File: src/rtl/hazard_ctrl_pkg.sv
// Shared pipeline hazard-control constants: state encoding, register-field width,
// default multiply/divide latency and the busy-counter width.
package hazard_ctrl_pkg;

    localparam int unsigned REG_ADDR_W     = 5;
    localparam int unsigned MULDIV_LAT_DEF = 4;
    localparam int unsigned CNT_W          = 4;

    localparam logic [0:0] HZ_RUN  = 1'b0;
    localparam logic [0:0] HZ_BUSY = 1'b1;

endpackage : hazard_ctrl_pkg

File: src/rtl/hazard_lu_detect.sv
// Load-use compare: the load in EX writes a register that the ID instruction reads.
// Register 0 is hardwired, so a load targeting it never creates a dependency.
module hazard_lu_detect
    import hazard_ctrl_pkg::*;
(
    input  logic                  mem_read,
    input  logic [REG_ADDR_W-1:0] ex_rt,
    input  logic [REG_ADDR_W-1:0] id_rs,
    input  logic [REG_ADDR_W-1:0] id_rt,
    output logic                  lu
);

    // Purely combinational dependency check
    always_comb begin
        lu = mem_read && (ex_rt != '0) && ((ex_rt == id_rs) || (ex_rt == id_rt));
    end

endmodule : hazard_lu_detect

File: src/rtl/hazard_ctrl.sv
// Pipeline hazard controller: stall/flush sequencing for PC, IF/ID and ID/EX.
// Optional macro HAZARD_PERF_CNT_EN adds saturating stall/flush event counters.
module hazard_ctrl
    import hazard_ctrl_pkg::*;
#(
    parameter int unsigned MULDIV_LAT = MULDIV_LAT_DEF
) (
    input  logic                  Clock,
    input  logic                  Reset,
    input  logic [REG_ADDR_W-1:0] IFID_Rs_In,
    input  logic [REG_ADDR_W-1:0] IFID_Rt_In,
    input  logic                  IDEX_MemRead_In,
    input  logic [REG_ADDR_W-1:0] IDEX_Rt_In,
    input  logic                  Jump_In,
    input  logic                  Branch_Taken_In,
    input  logic                  MulDiv_Start_In,
    output logic                  PC_WriteEnable_Out,
    output logic                  IFID_WriteEnable_Out,
    output logic                  IFID_Flush_Out,
    output logic                  IDEX_WriteEnable_Out,
    output logic                  IDEX_Flush_Out,
    output logic                  EXMEM_Bubble_Out,
    output logic                  MulDiv_Busy_Out
`ifdef HAZARD_PERF_CNT_EN
    ,
    output logic [31:0]           Stall_Cycles_Out,
    output logic [31:0]           Flush_Count_Out
`endif
);

    localparam logic [CNT_W-1:0] CNT_LOAD = CNT_W'(MULDIV_LAT - 2);

    logic [0:0]       state_q, state_d;
    logic [CNT_W-1:0] cnt_q, cnt_d;
    logic             ret_q, ret_d;
    logic             lu;

    hazard_lu_detect u_lu_detect (
        .mem_read (IDEX_MemRead_In),
        .ex_rt    (IDEX_Rt_In),
        .id_rs    (IFID_Rs_In),
        .id_rt    (IFID_Rt_In),
        .lu       (lu)
    );

    // State, busy counter and return-cycle flag
    always_ff @(posedge Clock or negedge Reset) begin
        if (!Reset) begin
            state_q <= HZ_RUN;
            cnt_q   <= '0;
            ret_q   <= 1'b0;
        end else begin
            state_q <= state_d;
            cnt_q   <= cnt_d;
            ret_q   <= ret_d;
        end
    end

    // Next state and Mealy control outputs, first matching hazard wins
    always_comb begin
        state_d              = state_q;
        cnt_d                = cnt_q;
        ret_d                = 1'b0;
        PC_WriteEnable_Out   = 1'b1;
        IFID_WriteEnable_Out = 1'b1;
        IFID_Flush_Out       = 1'b0;
        IDEX_WriteEnable_Out = 1'b1;
        IDEX_Flush_Out       = 1'b0;
        EXMEM_Bubble_Out     = 1'b0;
        MulDiv_Busy_Out      = 1'b0;

        if (state_q == HZ_BUSY) begin
            PC_WriteEnable_Out   = 1'b0;
            IFID_WriteEnable_Out = 1'b0;
            IDEX_WriteEnable_Out = 1'b0;
            EXMEM_Bubble_Out     = 1'b1;
            MulDiv_Busy_Out      = 1'b1;
            if (cnt_q == '0) begin
                state_d = HZ_RUN;
                ret_d   = 1'b1;
            end else begin
                cnt_d = cnt_q - CNT_W'(1);
            end
        end else if (Branch_Taken_In) begin
            IFID_Flush_Out = 1'b1;
            IDEX_Flush_Out = 1'b1;
        end else if (MulDiv_Start_In) begin
            PC_WriteEnable_Out   = 1'b0;
            IFID_WriteEnable_Out = 1'b0;
            IDEX_WriteEnable_Out = 1'b0;
            // the previous mul/div result is still captured in its return cycle
            EXMEM_Bubble_Out     = !ret_q;
            state_d              = HZ_BUSY;
            cnt_d                = CNT_LOAD;
        end else if (lu) begin
            PC_WriteEnable_Out   = 1'b0;
            IFID_WriteEnable_Out = 1'b0;
            IDEX_Flush_Out       = 1'b1;
        end else if (Jump_In) begin
            IFID_Flush_Out = 1'b1;
        end

        // reset holds every stage register frozen and squashed
        if (!Reset) begin
            PC_WriteEnable_Out   = 1'b0;
            IFID_WriteEnable_Out = 1'b0;
            IDEX_WriteEnable_Out = 1'b0;
            IFID_Flush_Out       = 1'b1;
            IDEX_Flush_Out       = 1'b1;
            EXMEM_Bubble_Out     = 1'b0;
            MulDiv_Busy_Out      = 1'b0;
        end
    end

`ifdef HAZARD_PERF_CNT_EN
    // Saturating stall and flush event counters
    always_ff @(posedge Clock or negedge Reset) begin
        if (!Reset) begin
            Stall_Cycles_Out <= '0;
            Flush_Count_Out  <= '0;
        end else begin
            if (!PC_WriteEnable_Out && (Stall_Cycles_Out != '1)) begin
                Stall_Cycles_Out <= Stall_Cycles_Out + 32'd1;
            end
            if (IFID_Flush_Out && (Flush_Count_Out != '1)) begin
                Flush_Count_Out <= Flush_Count_Out + 32'd1;
            end
        end
    end
`endif

endmodule : hazard_ctrl

File: config.mk
export PLATFORM = asap7
export DESIGN_NAME = hazard_ctrl
export DESIGN_NICKNAME = d
export VERILOG_FILES = /design/src/rtl/hazard_ctrl_pkg.sv /design/src/rtl/hazard_lu_detect.sv /design/src/rtl/hazard_ctrl.sv
export SDC_FILE = /design/constraint.sdc
export NUM_CORES = 1
export LEC_CHECK = 0
export BUFFER_PORTS_ARGS = -buffer_cell BUFx2_ASAP7_75t_R
export CELL_PAD_IN_SITES_DETAIL_PLACEMENT = 1
export CELL_PAD_IN_SITES_GLOBAL_PLACEMENT = 2
export CORE_AREA = 1 1 6.1 6.3
export CORNER = TC
export CTS_BUF_LIST = BUFx8_ASAP7_75t_R
export DETAILED_ROUTE_END_ITERATION = 7
export DIE_AREA = 0 0 7.1 7.3
export GPL_ROUTABILITY_DRIVEN = 0
export PLACE_DENSITY = 0.84
export SLEW_MARGIN = 10
export SYNTH_ARGS = -nofsm -noshare
export SYNTH_HDL_FRONTEND = slang
export SYNTH_HIERARCHICAL = 1
export SYNTH_MINIMUM_KEEP_SIZE = 0
export SYNTH_SLANG_ARGS = --single-unit
File: constraint.sdc
# times in ps, capacitances in fF
create_clock -name Clock -period 430 [get_ports Clock]
set_input_delay 86 -clock Clock [delete_from_list [all_inputs] [get_ports Clock]]
set_output_delay 86 -clock Clock [all_outputs]
set_load 0.5 [all_outputs]
==> summary.md, run 1 <==
| Metric | Value |
|---|---|
| Clock Latency Late Sink | approximately 41 ps |
| CTS tree | done |
| Avg Synthesized Cell Area | between 0.1 and 0.15 um2 |
| DP Area | 10.6 um2 |
| Critical path class | in -> out |
| Total congestion overflow | 0 |
| DP HPWL | 144 um |
| WP buf/inv | 2 |
| Crit path from | IDEX_Rt_In[4] |
| Worst-path clk slew | 9 ps |
| Max clock buf depth | 2 |
| Cell area after layout | around 11 um2 |
| Die span in x | 7.10 um |
| I/O pin cnt | 28 |
| Fill cells | between 150 and 200 |
| P per Cell Area | 9520 nW/um2 |
| Register area share after synthesis | about 30% |
| Sequential power share | ~29% |
| Inst Count DP | roughly 120 |
| Worst Path Required | about 340 ps |
| M3 GRT Util | approximately 7.9% |
| Die Span Y | ~7.3 um |
| Post-CTS Setup Bufs | 0 |
| Total track usage | around 4.3% |
| Yosys reg bits | 6 |
| Hold bufs inserted after CTS | 0 |
| Unrepaired setup endpoints after global routing | false |
| Setup Skew | approximately 0.6 ps |
| M4 global-route usage | roughly 1.1% |
| Multi-input gate area | between 4 and 5 um2 |
| Port Buf Inserts | 27 |
| Crit path cell chain | BUFx2, XNOR2x1, AND5x1, OA211x2, NOR2x1, AO21x1, AO21x1, BUFx2 |
| DRT Wirelength | approximately 160 um |
| Via count | between 500 and 600 |
| Clk sink count | 6 |
| Worst Hold Class | in -> async |
| Leakage power | slightly below 0.008 uW |
| Diode count | 0 |
| Clock share of power | 28.3% |
| Critical path depth | 8 |
| Mapped Area | ~7.6 um2 |
| Drt drc | 0 |
| Clock root buffer | BUFx8 |
| Vias in the first global route | about 680 |
| Row count | 19 |
| Core Util, Final | between 40 and 50% |
| Most frequent cells in the layout | BUFx2, XNOR2x1, INVx1, DFFASRHQNx1, TIEHIx1 |
| First-pass GRT wire length | between 200 and 300 um |
| Most common cell after layout, fill and taps aside | BUFx2 |
| Max FO, Critical Path | 3 |
| Initial DRC Count | 6 |
| Delay-heaviest family, CP | compound AO/OA/AOI/OAI gates |
| Max Cap Viol | 0 |
| Maximum vdd drop | about 4700 uV |
| Setup TNS | 0 ps |
| CP arrival | around 270 ps |
| CP max stage cell | AND5x1 |
| Detailed-router iteration count before antenna repair | 2 |
| Sw Ratio | between 30% and 40% |
| Number of vias per cell | between 4 and 5 |
| Cells after synthesis | 55 |
| Endpoints failing setup | 0 |
| Status | completed |
| PnR Total Power | approximately 110 uW |
| Finished Layout Cells | ~130 |
| Share of the synthesized area in the top cell type | 29.8% |
| Slew Viols, Final | 0 |
| Reg-to-reg setup timing slack | approximately 230 ps |
| Final worst path period need | about 360 ps |
| NetSw | ~34 uW |
| Dominant synthesized flop cell | DFFASRHQNx1 |
| Core ar. | about 26 um2 |
| Starting density of the core | about 30% |
| Area grow syn2layout | 45.6% |
| Library cells used by synthesis | 23 |
| CP endpoint | IFID_Flush_Out |
| CP Launch Type | input pin |
| Worst-Margin Slew | about 76 ps |
| P_int | between 70 and 80 uW |
| RR Endpoint | cnt_q[0] |
| Period utilization | between 80 and 90% |
| Critical Path Max Stage Delay | around 42 ps |
| Full die area | 51.8 um2 |
| FF+latch area | between 2 and 2.5 um2 |
| Final-stage net count | 110 |
| Resized Gates After CTS | 0 |
| R2R Path Start | state_q |
| Largest net degree at the start of global routing | 12 |
| Gr busiest metal | M2 |
| Biggest area consumer among synthesized cells | DFFASRHQNx1 |
| M2 GRT Util | ~8.4% |
| Max Freq | about 2800 MHz |
| Synth area leaders | DFFASRHQNx1, XNOR2x1, XNOR2x2, OA21x2, AO21x1 |
| Crit end category | primary output |
| Final hold violation count | 0 |
| WL per Instance | 1.30 um |
| Async SR Flop Fraction | 100% |
| Slew margin rel. | 76.2% |
| Syn. warnings | 33 |
| Comb pwr share | 42.7% |
| H-tree levels | 1 |
| Routed Antenna Nets | 0 |
| CTS buffer count | 3 |
| Worst Reg-to-Reg Cells | 4 |
| Share of cells above drive strength 1 | between 50% and 60% |
-- power groups by stage --
stage / logic (uW) / clock network (uW) / registers (uW)
after floorplan: 42.5 / 0 / 26.9
after global placement: 45.5 / 0 / 30.9
after detailed placement: 45.8 / 0 / 30.9
after CTS: 45.9 / 30.5 / 30.8
after global routing: 47.8 / 31.3 / 31.4
final: 45.2 / 30.0 / 30.7
-- per-layer routing --
layer	wire length [um]	part of all wire, %	up-vias
M1	-	-	233
M2	59	36	292
M3	72	44	35
M4	11	6.8	19
M5	17	10	0
M6	0	0	0
M7	0	0	-
-- area by class of cell --
type | instances | area share (%)
inverter | 7 | 2.88
multi-input combinational | 38 | 41.9
sequential | 6 | 20.4
tap | 38 | 9.96
clock buffer | 3 | 4.72
tie | 6 | 2.36
timing repair buffer | 27 | 17.7
-- synthesized netlist by cell type (2+ instances only) --
library cell  instances
AND3x1                2
AND5x1                2
OA21x2                4
INVx1                 6
DFFASRHQNx1           6
OA211x2               3
AO21x1                4
AND2x2                2
XNOR2x1               7
XNOR2x2               4
NOR2x1                2
OAI21x1               2
-- flip-flops by register name, indices dropped and copies added (netlist names) --
name,count
cnt_q,4
ret_q,1
state_q,1
-- stage by stage --
step / setup slack [ps] / hold WS (ps)
CTS: 68.2 / 45.5
floorplan: 103 / 64.8
finish: 69.3 / 45.1
global placement: 69.9 / 70.1
detailed placement: 68.1 / 70.6
global route: 61.8 / 46.6
-- worst min path at each step --
| stage | depth (start not counted) | to | slack, ps | start |
|---|---|---|---|---|
| 2_1_floorplan | 0 | cnt_q[0] | 65 | Reset |
| 3_3_place_gp | 1 | cnt_q[0] | 70 | cnt_q[0] |
| 3_5_place_dp | 1 | cnt_q[0] | 71 | cnt_q[0] |
| 4_1_cts | 1 | ret_q | 45 | Reset |
| 5_1_grt | 1 | cnt_q[3] | 47 | Reset |
| 6_report | 1 | cnt_q[3] | 45 | Reset |
-- kinds of logic (layout without fill, tap and decap cells) --
| group | after synthesis | count (layout) | synth area share [%] |
|---|---|---|---|
| other cells | 1 | 6 | 0.573 |
| flops | 6 | 6 | 29.8 |
| buf+inv | 10 | 37 | 8.59 |
| xor+xnor | 11 | 11 | 24.4 |
| simple gates | 13 | 13 | 17.2 |
| compound gates | 14 | 14 | 19.5 |
Note: power is estimated with default switching activity, not from simulation.
==> inputs of run 2 (changes only) <==
CORE_AREA = 1 1 6.6 6.8   (was 1 1 6.1 6.3)
DIE_AREA = 0 0 7.6 7.8   (was 0 0 7.1 7.3)
PLACE_DENSITY = 0.75   (was 0.84)
clock period = 294 ps   (was 430 ps; I/O delays follow)
==> summary.md, run 2 (synthesized netlist as in run 1, its figures left out) <==
| Metric | Value |
|---|---|
| Violated checks | setup timing |
| Clk sink count | 6 (unchanged) |
| Die Span Y | 7.80 um (was 7.30 um) |
| Clock Latency Late Sink | 41 ps (about the same) |
| Total track usage | 3.70% (was 4.28%) |
| Area grow syn2layout | 57.8% (was 45.6%) |
| Crit end category | primary output (unchanged) |
| Most frequent CP cell | AO21x1 |
| WP buf/inv | 2 (unchanged) |
| Max FO, Critical Path | 2 (was 3) |
| DP Area | 10.7 um2 (was 10.6 um2) |
| Most frequent cells in the layout | BUFx2, BUFx3, XNOR2x1 (was BUFx2, XNOR2x1, INVx1, DFFASRHQNx1, TIEHIx1) |
| Max Cap Viol | 0 (unchanged) |
| Worst Path Required | 235 ps (was 344 ps) |
| Cell area after layout | 12.1 um2 (was 11.1 um2) |
| WL per Instance | 1.26 um (was 1.30 um) |
| Core ar. | 31.5 um2 (was 25.8 um2) |
| Routed wl M3 | 71 um (was 72 um) |
| Slew Viols, Final | 0 (unchanged) |
| Row count | 21 (was 19) |
| R2R Path Start | state_q (unchanged) |
| DRT Wirelength | 162 um (unchanged) |
| DP HPWL | 147 um (was 144 um) |
| Worst-Margin Slew | 74.4 ps (was 76.1 ps) |
| CP Launch Type | input pin (unchanged) |
| Critical path class | in -> out (unchanged) |
| Place WS | -14.6 ps (was 68.1 ps) |
| Largest registers | cnt_q (4), ret_q (1), state_q (1) (unchanged) |
| M4 WL | 21 um (was 11 um) |
| Worst-path clk slew | 10 ps (was 9 ps) |
| Maximum vdd drop | 5450 uV (was 4700 uV) |
| Via count | 589 (was 579) |
| Delay-heaviest family, CP | compound AO/OA/AOI/OAI gates (unchanged) |
| Crit path from | IFID_Rt_In[0] (was IDEX_Rt_In[4]) |
| Wire length on M2 | 56 um (was 59 um) |
| P per Cell Area | 13200 nW/um2 (was 9520 nW/um2) |
| CTS buffer count | 3 (unchanged) |
| Total congestion overflow | 0 (unchanged) |
| Crit path cell chain | BUFx4f, XNOR2x2, AND5x1, OA211x2, NOR2x1, AO21x1, AO21x1, BUFx3 (was BUFx2, XNOR2x1, AND5x1, OA211x2, NOR2x1, AO21x1, AO21x1, BUFx2) |
| I/O pin cnt | 28 (unchanged) |
| Max clock buf depth | 2 (unchanged) |
| Routed Antenna Nets | 0 (unchanged) |
| Most common cell after layout, fill and taps aside | BUFx2 (unchanged) |
| First-pass GRT wire length | 272 um (was 274 um) |
| Biggest register | cnt_q (unchanged) |
| Slew margin rel. | 76.7% (was 76.2%) |
| CP arrival | 238 ps (was 275 ps) |
| Final hold violation count | 0 (unchanged) |
| Clock root buffer | BUFx8 (unchanged) |
| Full die area | 59.3 um2 (was 51.8 um2) |
| Inst Count DP | 126 (was 122) |
| Critical Path Max Stage Delay | 36 ps (was 42 ps) |
| Unrepaired setup endpoints after global routing | true (was false) |
| Detailed-router iteration count before antenna repair | 2 (unchanged) |
| Worst Hold Class | in -> async (unchanged) |
| Diode count | 0 (unchanged) |
| Initial DRC Count | 4 (was 6) |
| Share of cells above drive strength 1 | 55.2% (unchanged) |
| Max reg flops | 4 (unchanged) |
| Post-CTS Setup Bufs | 0 (unchanged) |
| Max Freq | between 3000 and 4000 MHz |
| Finished Layout Cells | 129 (was 125) |
| Setup Skew | 0.590 ps (was 0.601 ps) |
| CP max stage cell | AND5x1 (unchanged) |
| CTS tree | done (unchanged) |
| Starting density of the core | 24.2% (was 29.7%) |
| Largest net degree at the start of global routing | 12 (unchanged) |
| Status | complete, but fails checks (was completed) |
| Port Buf Inserts | 27 (unchanged) |
| Endpoints failing setup | 1 (was 0) |
| H-tree levels | 1 (unchanged) |
| Final-stage net count | 110 (unchanged) |
| Vias in the first global route | 668 (was 675) |
| Drt drc | 0 (unchanged) |
| Leakage power | 0.00931 uW (was 0.00774 uW) |
| Fin worst setup slack | -2.37 ps (was 69.3 ps) |
| Period utilization | 101% |
| Final worst path period need | 296 ps |
| Number of vias per cell | 4.57 (was 4.63) |
| Die span in x | 7.60 um (was 7.10 um) |
[run 2: where the power goes]
group	leakage, uW	switching (uW)	internal, uW
registers	0.000977	12.0	32.6
clock network	0.000716	9.96	34.3
logic	0.00762	28.6	42.0
total	0.00931	50.5	109
[run 2: per-layer routing]
layer	GRT usage (%)	share of wire (%)
M7	0	0
M5	2.69	7.4
M4	2.48	13
M6	0	0
M3	7.01	44
M2	6.27	35
[run 2: area by class of cell]
type	instances	area, um2
clock buffers	3	0.525
fillers	189	19.5
inverters	7	0.321
multi-input cells	38	4.67
flip-flops and latches	6	2.27
well taps	42	1.22
tie cells	6	0.262
repair buffers	27	2.78
[run 2: through the flow]
step	hold WS (ps)	total power (uW)	TNS (ps)	util [%]
global route	18.8	166	-10.9	38.2
floorplan	37.6	102	0	-
finish	17.0	159	-2.37	38.2
global placement	60.5	112	-26.1	34.0
CTS	18.0	160	-6.26	37.4
detailed placement	60.3	113	-31.4	34.0
[run 2: what timing repair did]
item                                    in CTS  in global routing
pin swaps                                   11                  7
endpoints found under the setup margin       3                  3
gates resized for setup                     22                  7
hold buffers                                 0                  0
[run 2: worst paths after layout]
check / end / slack, ps / cells after the start
min: cnt_q[1] / 17 / 1
max in group asynchronous: cnt_q[0] / 266 / 1
max reg2reg: cnt_q[0] / 93 / 4
min in group Clock: cnt_q[0] / 53 / 3
min reg2reg: cnt_q[0] / 70 / 1
max: IFID_Flush_Out / -2 / 8
==> inputs of run 3 (changes only) <==
CORE_AREA = 1 1 6.3 6.5   (was 1 1 6.6 6.8)
DIE_AREA = 0 0 7.3 7.5   (was 0 0 7.6 7.8)
PLACE_DENSITY = 0.79   (was 0.75)
RECOVER_POWER = 50   (was unset)
clock period = 340 ps   (was 294 ps; I/O delays follow)
==> summary.md, run 3 (synthesized netlist as in run 1, its figures left out) <==
| Metric | Value |
|---|---|
| Reg-to-reg setup timing slack | 130 ps (was 93 ps) |
| Maximum vdd drop | 4640 uV (was 5450 uV) |
| Leakage power | 0.00772 uW (was 0.00931 uW) |
| CP endpoint | IFID_Flush_Out (unchanged) |
| Max Freq | between 3000 and 4000 MHz |
| Vias in the first global route | 645 (was 668) |
| Initial DRC Count | 24 (was 4) |
| Worst Hold Class | in -> async (unchanged) |
| Crit end category | primary output (unchanged) |
| Clk sink count | 6 (unchanged) |
| Most frequent cells in the layout | BUFx2, INVx1, XNOR2x1 (was BUFx2, BUFx3, XNOR2x1) |
| P per Cell Area | 11900 nW/um2 (was 13200 nW/um2) |
| Most common cell after layout, fill and taps aside | BUFx2 (unchanged) |
| RR Endpoint | cnt_q[0] (unchanged) |
| Crit path from | IDEX_Rt_In[4] (was IFID_Rt_In[0]) |
| Share of cells above drive strength 1 | 54.0% (was 55.2%) |
| H-tree levels | 1 (unchanged) |
| Die span in x | 7.30 um (was 7.60 um) |
| DRT Wirelength | 152 um (was 162 um) |
| Worst-path clk slew | 9 ps (was 10 ps) |
| WP buf/inv | 2 (unchanged) |
| Largest registers | cnt_q (4), ret_q (1), state_q (1) (unchanged) |
| Setup Skew | 0.498 ps (was 0.590 ps) |
| I/O pin cnt | 28 (unchanged) |
| Worst-Margin Slew | 71.4 ps (was 74.4 ps) |
| Slew Viols, Final | 0 (unchanged) |
| Setup TNS | 0 ps (was -2.37 ps) |
| Total congestion overflow | 0 (unchanged) |
| CP max stage cell | AND5x1 (unchanged) |
| First-pass GRT wire length | 254 um (was 272 um) |
| Hold bufs inserted after CTS | 0 (unchanged) |
| R2R Path Start | state_q (unchanged) |
| Starting density of the core | 27.0% (was 24.2%) |
| CTS buffer count | 3 (unchanged) |
| Critical path class | in -> out (unchanged) |
| Worst Reg-to-Reg Cells | 4 (unchanged) |
| Row count | 20 (was 21) |
| Inst Count DP | 124 (was 126) |
| Max clock buf depth | 2 (unchanged) |
| Total track usage | 3.77% (was 3.70%) |
| Diode count | 0 (unchanged) |
| Max reg flops | 4 (unchanged) |
| CP arrival | 256 ps (was 238 ps) |
| Core ar. | 28.3 um2 (was 31.5 um2) |
| Critical Path Max Stage Delay | 41 ps (was 36 ps) |
| Post-CTS Setup Bufs | 0 (unchanged) |
| Clock Latency Late Sink | 41 ps (about the same) |
| Critical path depth | 8 (unchanged) |
| WL per Instance | 1.20 um (was 1.26 um) |
| CP Launch Type | input pin (unchanged) |
| Endpoints failing setup | 0 (was 1) |
| Final hold violation count | 0 (unchanged) |
| Status | completed (was complete, but fails checks) |
| Full die area | 54.8 um2 (was 59.3 um2) |
| Biggest register | cnt_q (unchanged) |
| Largest net degree at the start of global routing | 12 (unchanged) |
| Finished Layout Cells | 127 (was 129) |
| Detailed-router iteration count before antenna repair | 2 (unchanged) |
| Worst Path Required | 272 ps (was 235 ps) |
| Resized Gates After CTS | 0 (was 22) |
| Routed Antenna Nets | 0 (unchanged) |
| Final-stage net count | 110 (unchanged) |
| Max FO, Critical Path | 3 (was 2) |
| Unrepaired setup endpoints after global routing | false (was true) |
| Area grow syn2layout | 46.2% (was 57.8%) |
| Crit path cell chain | BUFx2, XNOR2x1, AND5x1, OA211x2, NOR2x1, AO21x1, AO21x1, BUFx2 (was BUFx4f, XNOR2x2, AND5x1, OA211x2, NOR2x1, AO21x1, AO21x1, BUFx3) |
| Drt drc | 0 (unchanged) |
| Number of vias per cell | 4.51 (was 4.57) |
| Delay-heaviest family, CP | compound AO/OA/AOI/OAI gates (unchanged) |
| Die Span Y | 7.50 um (was 7.80 um) |
| Period utilization | a little over nine tenths |
| Max Cap Viol | 0 (unchanged) |
| DP HPWL | 139 um (was 147 um) |
| CTS tree | done (unchanged) |
| Via count | 573 (was 589) |
| Final worst path period need | approximately 320 ps |
| Port Buf Inserts | 27 (unchanged) |
| Clock root buffer | BUFx8 (unchanged) |
| Slew margin rel. | 77.7% (was 76.7%) |
## run 3: cell types whose count changed in the layout (fill, tap and decap cells not counted), moves of 2 or more
cell     delta
BUFx2      +14
BUFx3       -7
BUFx6f      -4
BUFx12f     -2
## run 3: worst reg2reg max path: stages, from the launching register on
cell	delay (ps)
DFFASRHQNx1	83
INVx1	29
AND3x1	32
OR3x1	36
OAI21x1	9
## run 3: worst min-delay path by stage
stage	startpoint	to	slack [ps]	cells past startpoint
2_1_floorplan	Reset	cnt_q[0]	47	0
4_1_cts	Reset	cnt_q[2]	27	1
6_report	Reset	cnt_q[1]	27	1
5_1_grt	Reset	cnt_q[2]	29	1
3_5_place_dp	Reset	cnt_q[2]	69	1
3_3_place_gp	Reset	cnt_q[1]	69	1
## run 3: where the power goes
group          switching (uW)  internal [uW]
Combinational            24.0           32.6
Sequential               10.2           28.2
Clock                    8.22           29.7
Total                    42.4           90.4
## run 3: area by class of cell
class                   count  area, um2
multi-input cells          38       4.67
tie cells                   6      0.262
flip-flops and latches      6       2.27
repair buffers             27       1.97
well taps                  40       1.17
clock buffers               3      0.525
inverters                   7      0.306
fillers                   189       17.1
## run 3: layer usage
metal	global-route usage, %	wire [um]
M4	2.45	17
M6	0	0
M5	3.20	15
M3	7.01	71
M2	6.14	48
M7	0	0
## run 3: stage by stage
stage / hold WS (ps) / utilization (%) / area [um2] / worst slack [ps] / power [uW]
floorplan: 46.8 / - / 7.86 / 49.5 / 87.8
CTS: 27.0 / 39.5 / 11.2 / 15.1 / 135
global route: 28.5 / 39.5 / 11.2 / 11.7 / 138
global placement: 69.5 / 37.7 / 10.7 / 15.3 / 96.6
detailed placement: 69.4 / 37.7 / 10.7 / 15.1 / 96.9
finish: 26.8 / 39.5 / 11.2 / 16.4 / 133
